$ cat src/rtl/prt_lb_arb_pkg.sv
// prt_lb_arb shared types and constants.
// Two-master local bus arbiter.
package prt_lb_arb_pkg;

  typedef enum logic [1:0] {
    IDLE    = 2'd0,
    WR_END  = 2'd1,
    RD_WAIT = 2'd2
  } state_t;

  localparam logic [31:0] TMO_DATA = 32'hDEAD_BEEF;
  localparam int          DEF_TMO  = 255;

endpackage

$ cat src/rtl/prt_lb_arb.sv
// Round-robin arbiter giving two masters
// access to one local bus, with read timeout.
module prt_lb_arb
  import prt_lb_arb_pkg::*;
#(
  parameter int P_ADR_WIDTH = 22,
  parameter int P_TMO       = DEF_TMO
) (
  input  logic                   RST_IN,
  input  logic                   CLK_IN,
  input  logic [P_ADR_WIDTH-1:0] M0_ADR_IN,
  input  logic [31:0]            M0_DIN_IN,
  input  logic                   M0_WR_IN,
  input  logic                   M0_RD_IN,
  output logic                   M0_RDY_OUT,
  output logic [31:0]            M0_DOUT_OUT,
  output logic                   M0_VLD_OUT,
  input  logic [P_ADR_WIDTH-1:0] M1_ADR_IN,
  input  logic [31:0]            M1_DIN_IN,
  input  logic                   M1_WR_IN,
  input  logic                   M1_RD_IN,
  output logic                   M1_RDY_OUT,
  output logic [31:0]            M1_DOUT_OUT,
  output logic                   M1_VLD_OUT,
  output logic [P_ADR_WIDTH-1:0] LB_ADR_OUT,
  output logic [31:0]            LB_DIN_OUT,
  output logic                   LB_WR_OUT,
  output logic                   LB_RD_OUT,
  input  logic [31:0]            LB_DOUT_IN,
  input  logic                   LB_VLD_IN,
  output logic                   STA_TMO_OUT
);

  localparam logic [15:0] TMO_LIM = 16'(P_TMO);

  state_t      state;
  state_t      state_nxt;
  logic        last_gnt;
  logic        cur_m;
  logic [15:0] cnt;
  logic [15:0] cnt_inc;
  logic        req0;
  logic        req1;
  logic        gnt;
  logic        gnt_m;
  logic        gnt_wr;
  logic        rd_ok;
  logic        rd_tmo;
  logic [31:0] rd_data;

  assign req0    = M0_WR_IN | M0_RD_IN;
  assign req1    = M1_WR_IN | M1_RD_IN;
  assign cnt_inc = cnt + 16'd1;

  always_comb begin
    state_nxt = state;
    gnt       = 1'b0;
    gnt_m     = 1'b0;
    gnt_wr    = 1'b0;
    rd_ok     = 1'b0;
    rd_tmo    = 1'b0;
    rd_data   = TMO_DATA;
    unique case (state)
      IDLE: begin
        if (req0 | req1) begin
          gnt    = 1'b1;
          gnt_m  = (req0 & req1) ? ~last_gnt : req1;
          gnt_wr = gnt_m ? M1_WR_IN : M0_WR_IN;
          state_nxt = gnt_wr ? WR_END : RD_WAIT;
        end
      end
      WR_END: state_nxt = IDLE;
      RD_WAIT: begin
        // real data wins over a coincident timeout
        if (LB_VLD_IN) begin
          rd_ok     = 1'b1;
          rd_data   = LB_DOUT_IN;
          state_nxt = IDLE;
        end else if (cnt_inc == TMO_LIM) begin
          rd_tmo    = 1'b1;
          state_nxt = IDLE;
        end
      end
      default: state_nxt = IDLE;
    endcase
  end

  always_ff @(posedge CLK_IN or posedge RST_IN) begin
    if (RST_IN) state <= IDLE;
    else        state <= state_nxt;
  end

  always_ff @(posedge CLK_IN or posedge RST_IN) begin
    if (RST_IN) begin
      last_gnt    <= 1'b1;
      cur_m       <= 1'b0;
      cnt         <= '0;
      LB_ADR_OUT  <= '0;
      LB_DIN_OUT  <= '0;
      LB_WR_OUT   <= 1'b0;
      LB_RD_OUT   <= 1'b0;
      M0_RDY_OUT  <= 1'b0;
      M1_RDY_OUT  <= 1'b0;
      M0_DOUT_OUT <= '0;
      M1_DOUT_OUT <= '0;
      M0_VLD_OUT  <= 1'b0;
      M1_VLD_OUT  <= 1'b0;
      STA_TMO_OUT <= 1'b0;
    end else begin
      LB_WR_OUT   <= 1'b0;
      LB_RD_OUT   <= 1'b0;
      M0_RDY_OUT  <= 1'b0;
      M1_RDY_OUT  <= 1'b0;
      M0_VLD_OUT  <= 1'b0;
      M1_VLD_OUT  <= 1'b0;
      STA_TMO_OUT <= 1'b0;
      if (gnt) begin
        last_gnt   <= gnt_m;
        cur_m      <= gnt_m;
        cnt        <= '0;
        LB_ADR_OUT <= gnt_m ? M1_ADR_IN : M0_ADR_IN;
        LB_WR_OUT  <= gnt_wr;
        LB_RD_OUT  <= ~gnt_wr;
        M0_RDY_OUT <= ~gnt_m;
        M1_RDY_OUT <= gnt_m;
        if (gnt_wr)
          LB_DIN_OUT <= gnt_m ? M1_DIN_IN : M0_DIN_IN;
      end
      if (state == RD_WAIT && !rd_ok && !rd_tmo)
        cnt <= cnt_inc;
      if (rd_ok | rd_tmo) begin
        STA_TMO_OUT <= rd_tmo;
        if (cur_m) begin
          M1_DOUT_OUT <= rd_data;
          M1_VLD_OUT  <= 1'b1;
        end else begin
          M0_DOUT_OUT <= rd_data;
          M0_VLD_OUT  <= 1'b1;
        end
      end
    end
  end

endmodule

$ cat config.mk
export PLATFORM = ihp-sg13g2
export DESIGN_NAME = prt_lb_arb
export DESIGN_NICKNAME = d
export VERILOG_FILES = /design/src/rtl/prt_lb_arb_pkg.sv /design/src/rtl/prt_lb_arb.sv
export SDC_FILE = /design/constraint.sdc
export NUM_CORES = 1
export LEC_CHECK = 0
export BUFFER_PORTS_ARGS = -buffer_cell sg13g2_buf_2
export CAP_MARGIN = 20
export CORE_ASPECT_RATIO = 1.5
export CORE_UTILIZATION = 25
export DETAILED_ROUTE_END_ITERATION = 16
export HOLD_SLACK_MARGIN = 0.1
export PLACE_DENSITY = 0.46
export SLEW_MARGIN = 0
export SYNTH_ARGS = -nofsm -noshare
export SYNTH_HDL_FRONTEND = slang
export SYNTH_SLANG_ARGS = --single-unit
$ cat constraint.sdc
create_clock -name CLK_IN -period 7.44 [get_ports CLK_IN]
set_input_delay 1.116 -clock CLK_IN [delete_from_list [all_inputs] [get_ports CLK_IN]]
set_output_delay 1.116 -clock CLK_IN [all_outputs]
set_load 0.01 [all_outputs]
=== Word-level counts from Yosys, hierarchy flattened ===
Index checks and enable logic that the tools add are counted.

* Input bits: 147
* Output and inout port bits: 125
* Register bits after elaboration: 145

* Bitwise logic cells: 9
* Reduce and logical (&&, ||, !) cells: 10
* Add/sub/neg operators: 1
* Equality and inequality tests: 4
* Muxes and demuxes: 33

{| class="wikitable"
|+ Operators by type and width
! operator !! number
|-
| two-way mux 32 bit || 3
|-
| two-way mux 16 bit || 2
|-
| two-way mux 1 bit || 22
|-
| two-way mux 22 bit || 1
|-
| adder 16 x 1 -> 16 bit (second input constant) || 1
|-
| equality test 16 x 8 -> 1 bit (second input constant) || 1
|-
| two-way mux 2 bit || 4
|-
| AND reduction 2 bit || 4
|-
| NOT 1 bit || 4
|-
| bitwise OR 1 bit || 4
|-
| case mux 2 bit (2 select lines) || 1
|-
| inequality test 3 bit (second input constant) || 1
|-
| equality test 2 bit (second input constant) || 1
|-
| logical AND 1 bit || 2
|-
| zero test 1 bit || 2
|-
| zero test 2 bit || 1
|-
| inequality test 2 bit (second input constant) || 1
|-
| nonzero test 2 bit || 1
|-
| AND 1 bit || 1
|}

=== Depth between registers and ports, before layout ===
Gate-level depths: netlist (run 1).

* Word-level depth: 8
* Gate-level depth with buffers: 10
* Gate-level depth less buffers: 5

=== Worst setup path after synthesis (run 1) ===
OpenSTA, ideal clock, no wires.

* Path type: input-to-reg
* Start point: input M0_WR_IN
* End point: register LB_DIN_OUT[0]
* Data arrival time: 2.055 ns
* Buffers on the path: 3
* Setup slack: 5.263 ns
* Cell stages on the path: 8
* Cell sequence: or2_1 a21oi_1 and2_1 buf_1 buf_2 buf_4 mux2_1 mux2_1

* Cells in the longest elaborated chain, start to end: 7

{| class="wikitable"
|+ Ends and longest elaborated chain
! item !! line !! RTL
|-
| start: declaration || prt_lb_arb.sv:13 || <nowiki>input logic M0_WR_IN,</nowiki>
|-
| bitwise OR 1 bit || prt_lb_arb.sv:51 || <nowiki>assign req0 = M0_WR_IN | M0_RD_IN;</nowiki>
|-
| AND 1 bit || prt_lb_arb.sv:67 || <nowiki>gnt_m = (req0 & req1) ? ~last_gnt : req1;</nowiki>
|-
| two-way mux 1 bit || prt_lb_arb.sv:67 ||
|-
| two-way mux 1 bit || prt_lb_arb.sv:68 || <nowiki>gnt_wr = gnt_m ? M1_WR_IN : M0_WR_IN;</nowiki>
|-
| two-way mux 1 bit || prt_lb_arb.sv:65 || <nowiki>if (req0 | req1) begin</nowiki>
|-
| two-way mux 1 bit || prt_lb_arb.sv:63 || <nowiki>unique case (state)</nowiki>
|-
| AND reduction 2 bit (no source line) || -- ||
|-
| end signal: assignment || prt_lb_arb.sv:127 || <nowiki>LB_DIN_OUT <= gnt_m ? M1_DIN_IN : M0_DIN_IN;</nowiki>
|-
| end: declaration || prt_lb_arb.sv:26 || <nowiki>output logic [31:0] LB_DIN_OUT,</nowiki>
|}

Parallel ways exist; a longest one is shown, timed or not.
A chain may end at the register's enable or synchronous reset.

=== Worst setup path after layout (run 1) ===
* Start point: input LB_VLD_IN
* End point: register M1_DOUT_OUT[10]

* Cells in the longest elaborated chain, start to end: 4

{| class="wikitable"
|+ Ends and longest elaborated chain
! item !! line !! RTL
|-
| start: declaration || prt_lb_arb.sv:30 || <nowiki>input logic LB_VLD_IN,</nowiki>
|-
| two-way mux 1 bit || prt_lb_arb.sv:75 || <nowiki>if (LB_VLD_IN) begin</nowiki>
|-
| two-way mux 1 bit || prt_lb_arb.sv:63 ||
|-
| bitwise OR 1 bit || prt_lb_arb.sv:131 || <nowiki>if (rd_ok | rd_tmo) begin</nowiki>
|-
| AND reduction 2 bit (no source line) || -- ||
|-
| end signal: assignment || prt_lb_arb.sv:134 || <nowiki>M1_DOUT_OUT <= rd_data;</nowiki>
|-
| end: declaration || prt_lb_arb.sv:23 || <nowiki>output logic [31:0] M1_DOUT_OUT,</nowiki>
|}

Parallel ways exist; a longest one is shown, timed or not.

==> flow_summary.ini, run 1 <==
[status]
status = finished, violations left
violations = max-fanout violations

[clock_network]
cts_max_path_buffers = 3
cts.sink_count = 145
cts_setup_buffers = 0
cts_max_level = 5
cts_root_buf = buf_8
post_cts_resized = 0
postCtsHoldBufs = 0
cts_tree = built
clk_latency_ps = 370
cts_buffers = 49
clkTransAtPathRegs_ps = 30

[timing]
fanout_violations = 1
rsz0062_at_grt = false
fin_crit_sh = 0.3062
setup_violations = 0
tns_ps = 0
finalMaxSlewViolations = 0
skew_ps = 4.703
finalCriticalPeriod_ps = 2278
slew_headroom = 0.8420
tightest_slew_ps = 396.2
hold_viol_final = 0
timing.fmax_ghz = 0.4389

[yosys]
synth_cells = 701
yosysMostFrequentCell = dfrbpq_1
ys.warnings.count = 1
synthFlopType = dfrbpq_1
synthTopCellsByArea = dfrbpq_1 (55%), mux2_1 (9.1%), nand2_1 (4.8%)
syn_nets = 848
synth.distinct_cells = 29
syn_avg_cell_area_um2 = 18.48
synth_commonest_cells = dfrbpq_1 (145), nand2_1 (86), mux2_1 (65)
ys_ff_latch = 145
synth.largest_area_cell = dfrbpq_1
syn_area_um2 = 12950
yosysSeqAreaShare = 0.5485
synth_top_area_share = 0.5485

[global_route]
antenna_found_initial = 0
grt_max_degree = 17
grt-ovfl-total = 0
grt_usage = 0.06283
grt_pass1_wl_mm = 48.83
grt_pass1_vias = 6751

[worst_setup_path]
start_kind = input port
cp_cell_sequence = buf_2, nand3b_1, nor2_1, buf_1, buf_1, buf_1, nand2b_1, o21ai_1, a21oi_2
worstSetupStartpoint = LB_VLD_IN
r2r-start = cnt[1]
slowest_delay_ps = 310
required_ps = 7690
worstPathMaxFanout = 8
crit_path_end_kind = flop
reg2regPathDepth = 9
crit_arrival_ps = 2530
slowest_stage = nor2_1
cpMostUsedCell = buf_1
crit_type = input port to flop
ff2ff_setup_slack_ps = 5370
cp-endpoint = M1_DOUT_OUT[10]
rr_endpoint = M0_DOUT_OUT[17]

[die]
io_pins = 272
core_area_um2 = 51130
die-area_um2 = 69300
die_height_um = 313.8
dieWidth_um = 220.9
initial_core_util = 0.2534
tapCellCount = 0
fp-row-count = 73

[finish]
area_growth_pct = 30.97
final_util = 0.3318
layout-drive-gt1-share = 0.3333
final_nets = 1193
n_antenna_cell = 0

[power]
p_per_area_nw_per_um2 = 209.8
leakage_nw = 2226
ir_worst_vdd_mv = 3.455

[placement]
io_buffer_count = 271
dp_hpwl_mm = 25.80
routabilityCongestion = 0.5830

[routing]
first_pass_iters = 4
antenna_left = 0
wl_per_cell_um = 31.02
remaining_drc_errors = 0
vias_per_cell = 5.703
wirelength_mm = 32.85
first_iter_violations = 267
vias = 6039

[flow_run]
cap_viol_max_count = 0

[min_path]
min_delay_path_depth = 2
hp-class = flop to flop
[cells in the final DEF (no fill, tap or decap)]
master    count
buf_2       271
dfrbpq_1    145
nand2_1      86
buf_1        74
inv_1        70
mux2_1       65
o21ai_1      56
a21o_1       49
a22oi_1      36
nand2b_1     34
buf_8        33
a21oi_2      31
a21oi_1      23
buf_16       16
and2_1       14
nor2_1       10
nor2b_1       9
or2_1         9
nand3_1       7
and4_1        5
nand4_1       4
nor3_1        4
nor4_1        2
nand3b_1      2
nor4_2        1
and3_1        1
nor2b_2       1
xnor2_1       1
[power by group]
group / total [mW] / switching [mW] / internal, mW
sequential: 1.60 / 0.116 / 1.49
combinational: 1.02 / 0.528 / 0.493
clock: 0.935 / 0.290 / 0.643
total: 3.56 / 0.934 / 2.62
[worst max-delay path, delay by kind of cell]
kind                   cells  cell delay (ps)
AND/OR/NAND/NOR            3              660
buffers and inverters      4              660
AO/OA/AOI/OAI              2              100
[routing by layer]
layer,global-route usage,wire [µm]
Metal2,0.1377,15740
Metal3,0.1149,16960
Metal4,0,149
Metal5,0,0
[metrics by stage]
stage	worst slack (ps)	total power [mW]	instances	cell area (µm²)	hold slack, ps
finish	5162	3.560	1059	16960	277.0
global route	4947	3.772	1059	16960	302.4
CTS	5098	3.608	1059	16960	283.5
detailed placement	4695	2.659	995	15380	276.3
global placement	4746	2.652	995	15380	276.2
floorplan	3643	2.267	701	12950	287.3
[logic make-up after synthesis]
kind of cell              synth area share
AOI/OAI and AO/OA                   0.1683
and+or+nand+nor                     0.1240
DFF                                 0.5485
buffers and inverters              0.06710
muxes                              0.09106
xor gates and xnor gates          0.001121
[sequential cells by signal (all words and copies together), names as in the netlist]
register	count
M0_DOUT_OUT	32
STA_TMO_OUT	1
M1_VLD_OUT	1
M1_RDY_OUT	1
state	2
M1_DOUT_OUT	32
cur_m	1
LB_DIN_OUT	32
cnt	16
LB_ADR_OUT	22
LB_WR_OUT	1
M0_VLD_OUT	1
LB_RD_OUT	1
M0_RDY_OUT	1
last_gnt	1
[final cells by class]
cell class	count	area (µm²)
inverter	55	299.4
timing repair buffer	345	2996
clock buffer	49	1504
clock inverter	15	81.65
sequential	145	7103
fill	3415	34160
multi-input combinational	450	4981
[worst min path at each step]
stage,startpoint,end,slack [ps]
after floorplan,LB_ADR_OUT[21],LB_ADR_OUT[21],290
after global placement,LB_ADR_OUT[21],LB_ADR_OUT[21],280
after detailed placement,LB_ADR_OUT[21],LB_ADR_OUT[21],280
after CTS,LB_ADR_OUT[21],LB_ADR_OUT[21],280
after global routing,LB_ADR_OUT[21],LB_ADR_OUT[21],300
final,LB_ADR_OUT[21],LB_ADR_OUT[21],280
Power figures use the tool's default switching activity.
==> run 2: changes to the inputs <==
--- a/config.mk
+++ b/config.mk
@@ -11,7 +11,7 @@
 export CORE_UTILIZATION = 25
 export DETAILED_ROUTE_END_ITERATION = 16
 export HOLD_SLACK_MARGIN = 0.1
-export PLACE_DENSITY = 0.46
+export PLACE_DENSITY = 0.48
 export SLEW_MARGIN = 0
 export SYNTH_ARGS = -nofsm -noshare
 export SYNTH_HDL_FRONTEND = slang
==> constraint.sdc (replaced) <==
create_clock -name CLK_IN -period 2 [get_ports CLK_IN]
set_input_delay 0.3 -clock CLK_IN [delete_from_list [all_inputs] [get_ports CLK_IN]]
set_output_delay 0.3 -clock CLK_IN [all_outputs]
set_load 0.01 [all_outputs]
==> flow_summary.ini, run 2 (same netlist as run 1, synthesis figures left out) <==
[status]
status = finished, violations left
violations = max-fanout violations

[finish]
final_cells = 1112
layout-drive-gt1-share = 0.3291
most-common-layout-cells = buf_2 (277), dfrbpq_1 (145), nand2_1 (86)
final_nets = 1246
area_growth_pct = 37.53
n_fill_cell = 3303
fin_area_um2 = 17810
top_regs = LB_DIN_OUT x32, M0_DOUT_OUT x32, M1_DOUT_OUT x32
n_antenna_cell = 0
final_util = 0.3484
final_common_cell = buf_2

[global_route]
grt-ovfl-total = 0
antenna_found_initial = 0
grt_pass1_vias = 6984
grt_max_degree = 17
grt_usage = 0.06331
grt_pass1_wl_mm = 49.67

[routing]
first_pass_iters = 4
wl_metal4_um = 198
wl_metal2_mm = 16.40
antenna_left = 0
metal3_length_mm = 16.39
remaining_drc_errors = 0
wl_per_cell_um = 29.67
vias = 6267
vias_per_cell = 5.636
first_iter_violations = 261
wirelength_mm = 32.99

[worst_setup_path]
start_kind = flop
crit_path_end_kind = flop
required_ps = 2250
cp.buffers_inverters = 2
cp_cell_sequence = nor2_1, o21ai_1, nor2_1, buf_1, a22oi_1, nand2_1, dlygate4sd3_1
slowest_delay_ps = 360
crit_type = flop to flop
worstPathMaxFanout = 8
crit_arrival_ps = 1980
slowest_stage = dlygate4sd3_1
reg2regPathDepth = 7
critical-path-top-delay-family = buffers and inverters
cpMostUsedCell = nor2_1
r2r-start = state[0]
ff2ff_setup_slack_ps = 270
rr_endpoint = LB_ADR_OUT[20]

[power]
finalPower_mw = 13.68
ir_worst_vdd_mv = 8.050
p_per_area_nw_per_um2 = 767.9
leakage_nw = 2206

[die]
fp-row-count = 73
die-area_um2 = 69300
io_pins = 272
tapCellCount = 0
initial_core_util = 0.2534
dieWidth_um = 220.9
die_height_um = 313.8
core_area_um2 = 51130

[timing]
slew_headroom = 0.8465
skew_ps = 5.400
tns_ps = 0
fin_crit_sh = 0.8644
rsz0062_at_grt = false
fanout_violations = 1
finalMaxSlewViolations = 0
finalCriticalPeriod_ps = 1729
setup_violations = 0
tightest_slew_ps = 384.8
timing.fmax_ghz = 0.5785
hold_viol_final = 0

[clock_network]
clkTransAtPathRegs_ps = 30
clk_latency_ps = 370
cts.sink_count = 145
cts_buffers = 49
postCtsHoldBufs = 39
cts_tree = built
cts_max_level = 5
cts_root_buf = buf_8
cts_setup_buffers = 0
post_cts_resized = 0
cts_max_path_buffers = 3

[flow_run]
cap_viol_max_count = 0

[min_path]
whs_endpoint = LB_ADR_OUT[0]
min_delay_path_depth = 3
min_from = M0_ADR_IN[0]
hp-class = input port to flop

[placement]
routabilityCongestion = 0.5799
dp_hpwl_mm = 25.87
io_buffer_count = 271
dpl_cell_area_um2 = 15540
dp.cells = 1006
[run 2: cell count changes in the layout (fill, tap and decap cells not counted), sizes merged]
cell / delta
buf: +11
dlygate4sd3: +42
[run 2: worst reg2reg max path: stages, from the launching register on]
cell           delay, ps
dfrbpq_1             190
nor2_1               190
o21ai_1              160
nor2_1               320
buf_1                240
a22oi_1              100
nand2_1               50
dlygate4sd3_1        360
[run 2: area by class of cell]
class	instances	area (µm²)	share of cell area
inverter	55	301.2	0.01691
timing repair buffer	398	3843	0.2157
clock inverter	15	81.65	0.004583
multi-input combinational	450	4981	0.2796
sequential	145	7103	0.3988
clock buffer	49	1504	0.08444
[run 2: how the worst max path moves through the flow]
stage	from	endpoint	slack [ps]	depth (start not counted)
detailed placement	cnt[10]	cnt[13]	270	6
floorplan	RST_IN	LB_ADR_OUT[0]	230	1
global placement	cnt[10]	cnt[8]	200	6
global route	state[0]	LB_ADR_OUT[20]	40	7
finish	state[0]	LB_ADR_OUT[20]	270	7
CTS	state[1]	LB_ADR_OUT[20]	210	7
[run 2: power breakdown]
part / total [mW] / switching [mW] / internal [mW]
logic: 4.26 / 2.03 / 2.23
clock network: 3.45 / 1.05 / 2.39
registers: 5.97 / 0.443 / 5.53
total: 13.7 / 3.52 / 10.2
[run 2: routing by layer]
layer / global-route usage / share of wire / vias up
Metal1: - / - / 3319
Metal2: 0.1447 / 0.50 / 2910
Metal3: 0.1108 / 0.50 / 38
Metal4: 0.0002503 / 0.0060 / 0
Metal5: 0 / 0 / -
[run 2: stage by stage]
stage	setup WS, ps	hold slack (ps)
detailed placement	268.5	295.5
CTS	205.7	101.1
floorplan	229.6	287.3
finish	271.3	138.2
global placement	204.4	287.9
global route	39.53	101.1
==> run 3: changes to the inputs <==
--- a/config.mk
+++ b/config.mk
@@ -10,6 +10,7 @@
 export CORE_ASPECT_RATIO = 1.5
 export CORE_UTILIZATION = 25
 export DETAILED_ROUTE_END_ITERATION = 16
+export GPL_ROUTABILITY_DRIVEN = 0
 export HOLD_SLACK_MARGIN = 0.1
 export PLACE_DENSITY = 0.48
 export SLEW_MARGIN = 0
==> constraint.sdc (replaced) <==
create_clock -name CLK_IN -period 2 [get_ports CLK_IN]
set_input_delay 0.1 -clock CLK_IN [delete_from_list [all_inputs] [get_ports CLK_IN]]
set_output_delay 0.1 -clock CLK_IN [all_outputs]
set_load 0.01 [all_outputs]
==> flow_summary.ini, run 3 (same netlist as run 1, synthesis figures left out) <==
[global_route]
grt_pass1_wl_mm = 51.24
grt-ovfl-total = 0
grt_pass1_vias = 7173
grt_max_degree = 17
grt_usage = 0.06483
antenna_found_initial = 0

[routing]
wl_per_cell_um = 27.74
first_iter_violations = 178
wirelength_mm = 33.73
metal3_length_mm = 16.32
wl_metal4_um = 360
first_pass_iters = 4
wl_metal2_mm = 17.05
antenna_left = 0
vias_per_cell = 5.456
remaining_drc_errors = 0
vias = 6635

[clock_network]
cts_root_buf = buf_8
cts_max_path_buffers = 3
cts_setup_buffers = 0
cts_tree = built
clkTransAtPathRegs_ps = 30
cts_max_level = 5
cts_buffers = 49
clk_latency_ps = 370
cts.sink_count = 145

[die]
fp-row-count = 73
die-area_um2 = 69300
dieWidth_um = 220.9
core_area_um2 = 51130
die_height_um = 313.8
io_pins = 272
tapCellCount = 0
initial_core_util = 0.2534

[timing]
fanout_violations = 1
finalMaxSlewViolations = 0
slew_headroom = 0.8447
setup_violations = 0
fin_crit_sh = 0.8862
skew_ps = 7.052
tns_ps = 0
finalCriticalPeriod_ps = 1772
rsz0062_at_grt = false
hold_viol_final = 0
timing.fmax_ghz = 0.5642
tightest_slew_ps = 389.3

[power]
p_per_area_nw_per_um2 = 721.0
finalPower_mw = 14.03
ir_worst_vdd_mv = 18.13
leakage_nw = 2133

[min_path]
min_delay_path_depth = 5
whs_endpoint = state[0]
hp-class = input port to flop
min_from = M1_WR_IN

[worst_setup_path]
slowest_stage = dlygate4sd3_1
crit_type = flop to flop
cp.buffers_inverters = 4
cp_cell_sequence = inv_1, a21oi_1, and2_2, buf_1, buf_1, nand2_1, nand2_1, dlygate4sd3_1
crit_arrival_ps = 2020
start_kind = flop
crit_path_end_kind = flop
required_ps = 2250
reg2regPathDepth = 8
r2r-start = last_gnt
worstSetupStartpoint = last_gnt
rr_endpoint = LB_ADR_OUT[0]
slowest_delay_ps = 370
worstPathMaxFanout = 8
critical-path-top-delay-family = buffers and inverters
ff2ff_setup_slack_ps = 230

[finish]
n_antenna_cell = 0
final_nets = 1350
most-common-layout-cells = buf_2 (277), dfrbpq_1 (145), dlygate4sd3_1 (142)
final_common_cell = buf_2
n_fill_cell = 3210
top_regs = LB_DIN_OUT x32, M0_DOUT_OUT x32, M1_DOUT_OUT x32
area_growth_pct = 50.18
final_util = 0.3805
layout-drive-gt1-share = 0.3010

[placement]
io_buffer_count = 271
dp_hpwl_mm = 25.46

[status]
violations = max-fanout violations
status = finished, violations left

[flow_run]
cap_viol_max_count = 0
run 3: cell types whose count changed in the layout (fill, tap and decap cells not counted), sizes merged:
cell / change
buf: +4
dlygate4sd3: +100
run 3: layout make-up:
| cell class | instances | area (µm²) | area share |
|---|---|---|---|
| inverter | 55 | 301.2 | 0.01548 |
| timing repair buffer | 502 | 5479 | 0.2817 |
| clock buffer | 49 | 1504 | 0.07732 |
| clock inverter | 15 | 81.65 | 0.004197 |
| multi-input combinational | 450 | 4982 | 0.2561 |
| sequential | 145 | 7103 | 0.3652 |
run 3: timing repair:
action | in CTS | in global routing
gates resized for setup | 0 | 1
setup endpoints to repair | 0 | 7
hold endpoints to repair | 120 | 0
hold buffers | 142 | 0
run 3: metrics by stage:
| step | instances | setup WS (ps) | area [µm²] | hold slack (ps) |
|---|---|---|---|---|
| 2_1_floorplan | 701 | 429.6 | 12950 | 193.5 |
| 3_3_place_gp | 1010 | 381.3 | 15550 | 259.9 |
| 3_5_place_dp | 1010 | 356.7 | 15550 | 262.7 |
| 4_1_cts | 1216 | 89.66 | 19450 | 105.2 |
| 5_1_grt | 1216 | 56.43 | 19450 | 123.5 |
| 6_report | 1216 | 227.5 | 19450 | 130.6 |
run 3: worst max path at each step:
stage,end,slack (ps),depth (start not counted)
floorplan,LB_ADR_OUT[0],430,1
global placement,M1_DOUT_OUT[22],380,7
detailed placement,cnt[4],360,6
CTS,LB_ADR_OUT[0],90,8
global route,LB_ADR_OUT[0],60,8
finish,LB_ADR_OUT[0],230,8
run 3: layer usage:
layer	global-route usage	up-vias	share of wire
Metal1	-	3523	-
Metal2	0.1514	3041	0.51
Metal3	0.1111	71	0.48
Metal4	0	0	0.011
Metal5	0	-	0
run 3: worst reg2reg max path: stages (launching register included):
cell and delay [ps]:
dfrbpq_1 180, inv_1 60, a21oi_1 210, and2_2 270
buf_1 210, buf_1 220, nand2_1 100, nand2_1 40
dlygate4sd3_1 370
run 3: power by group:
| group | internal [mW] | switching, mW |
|---|---|---|
| Sequential | 5.53 | 0.429 |
| Combinational | 2.55 | 2.05 |
| Clock | 2.39 | 1.07 |
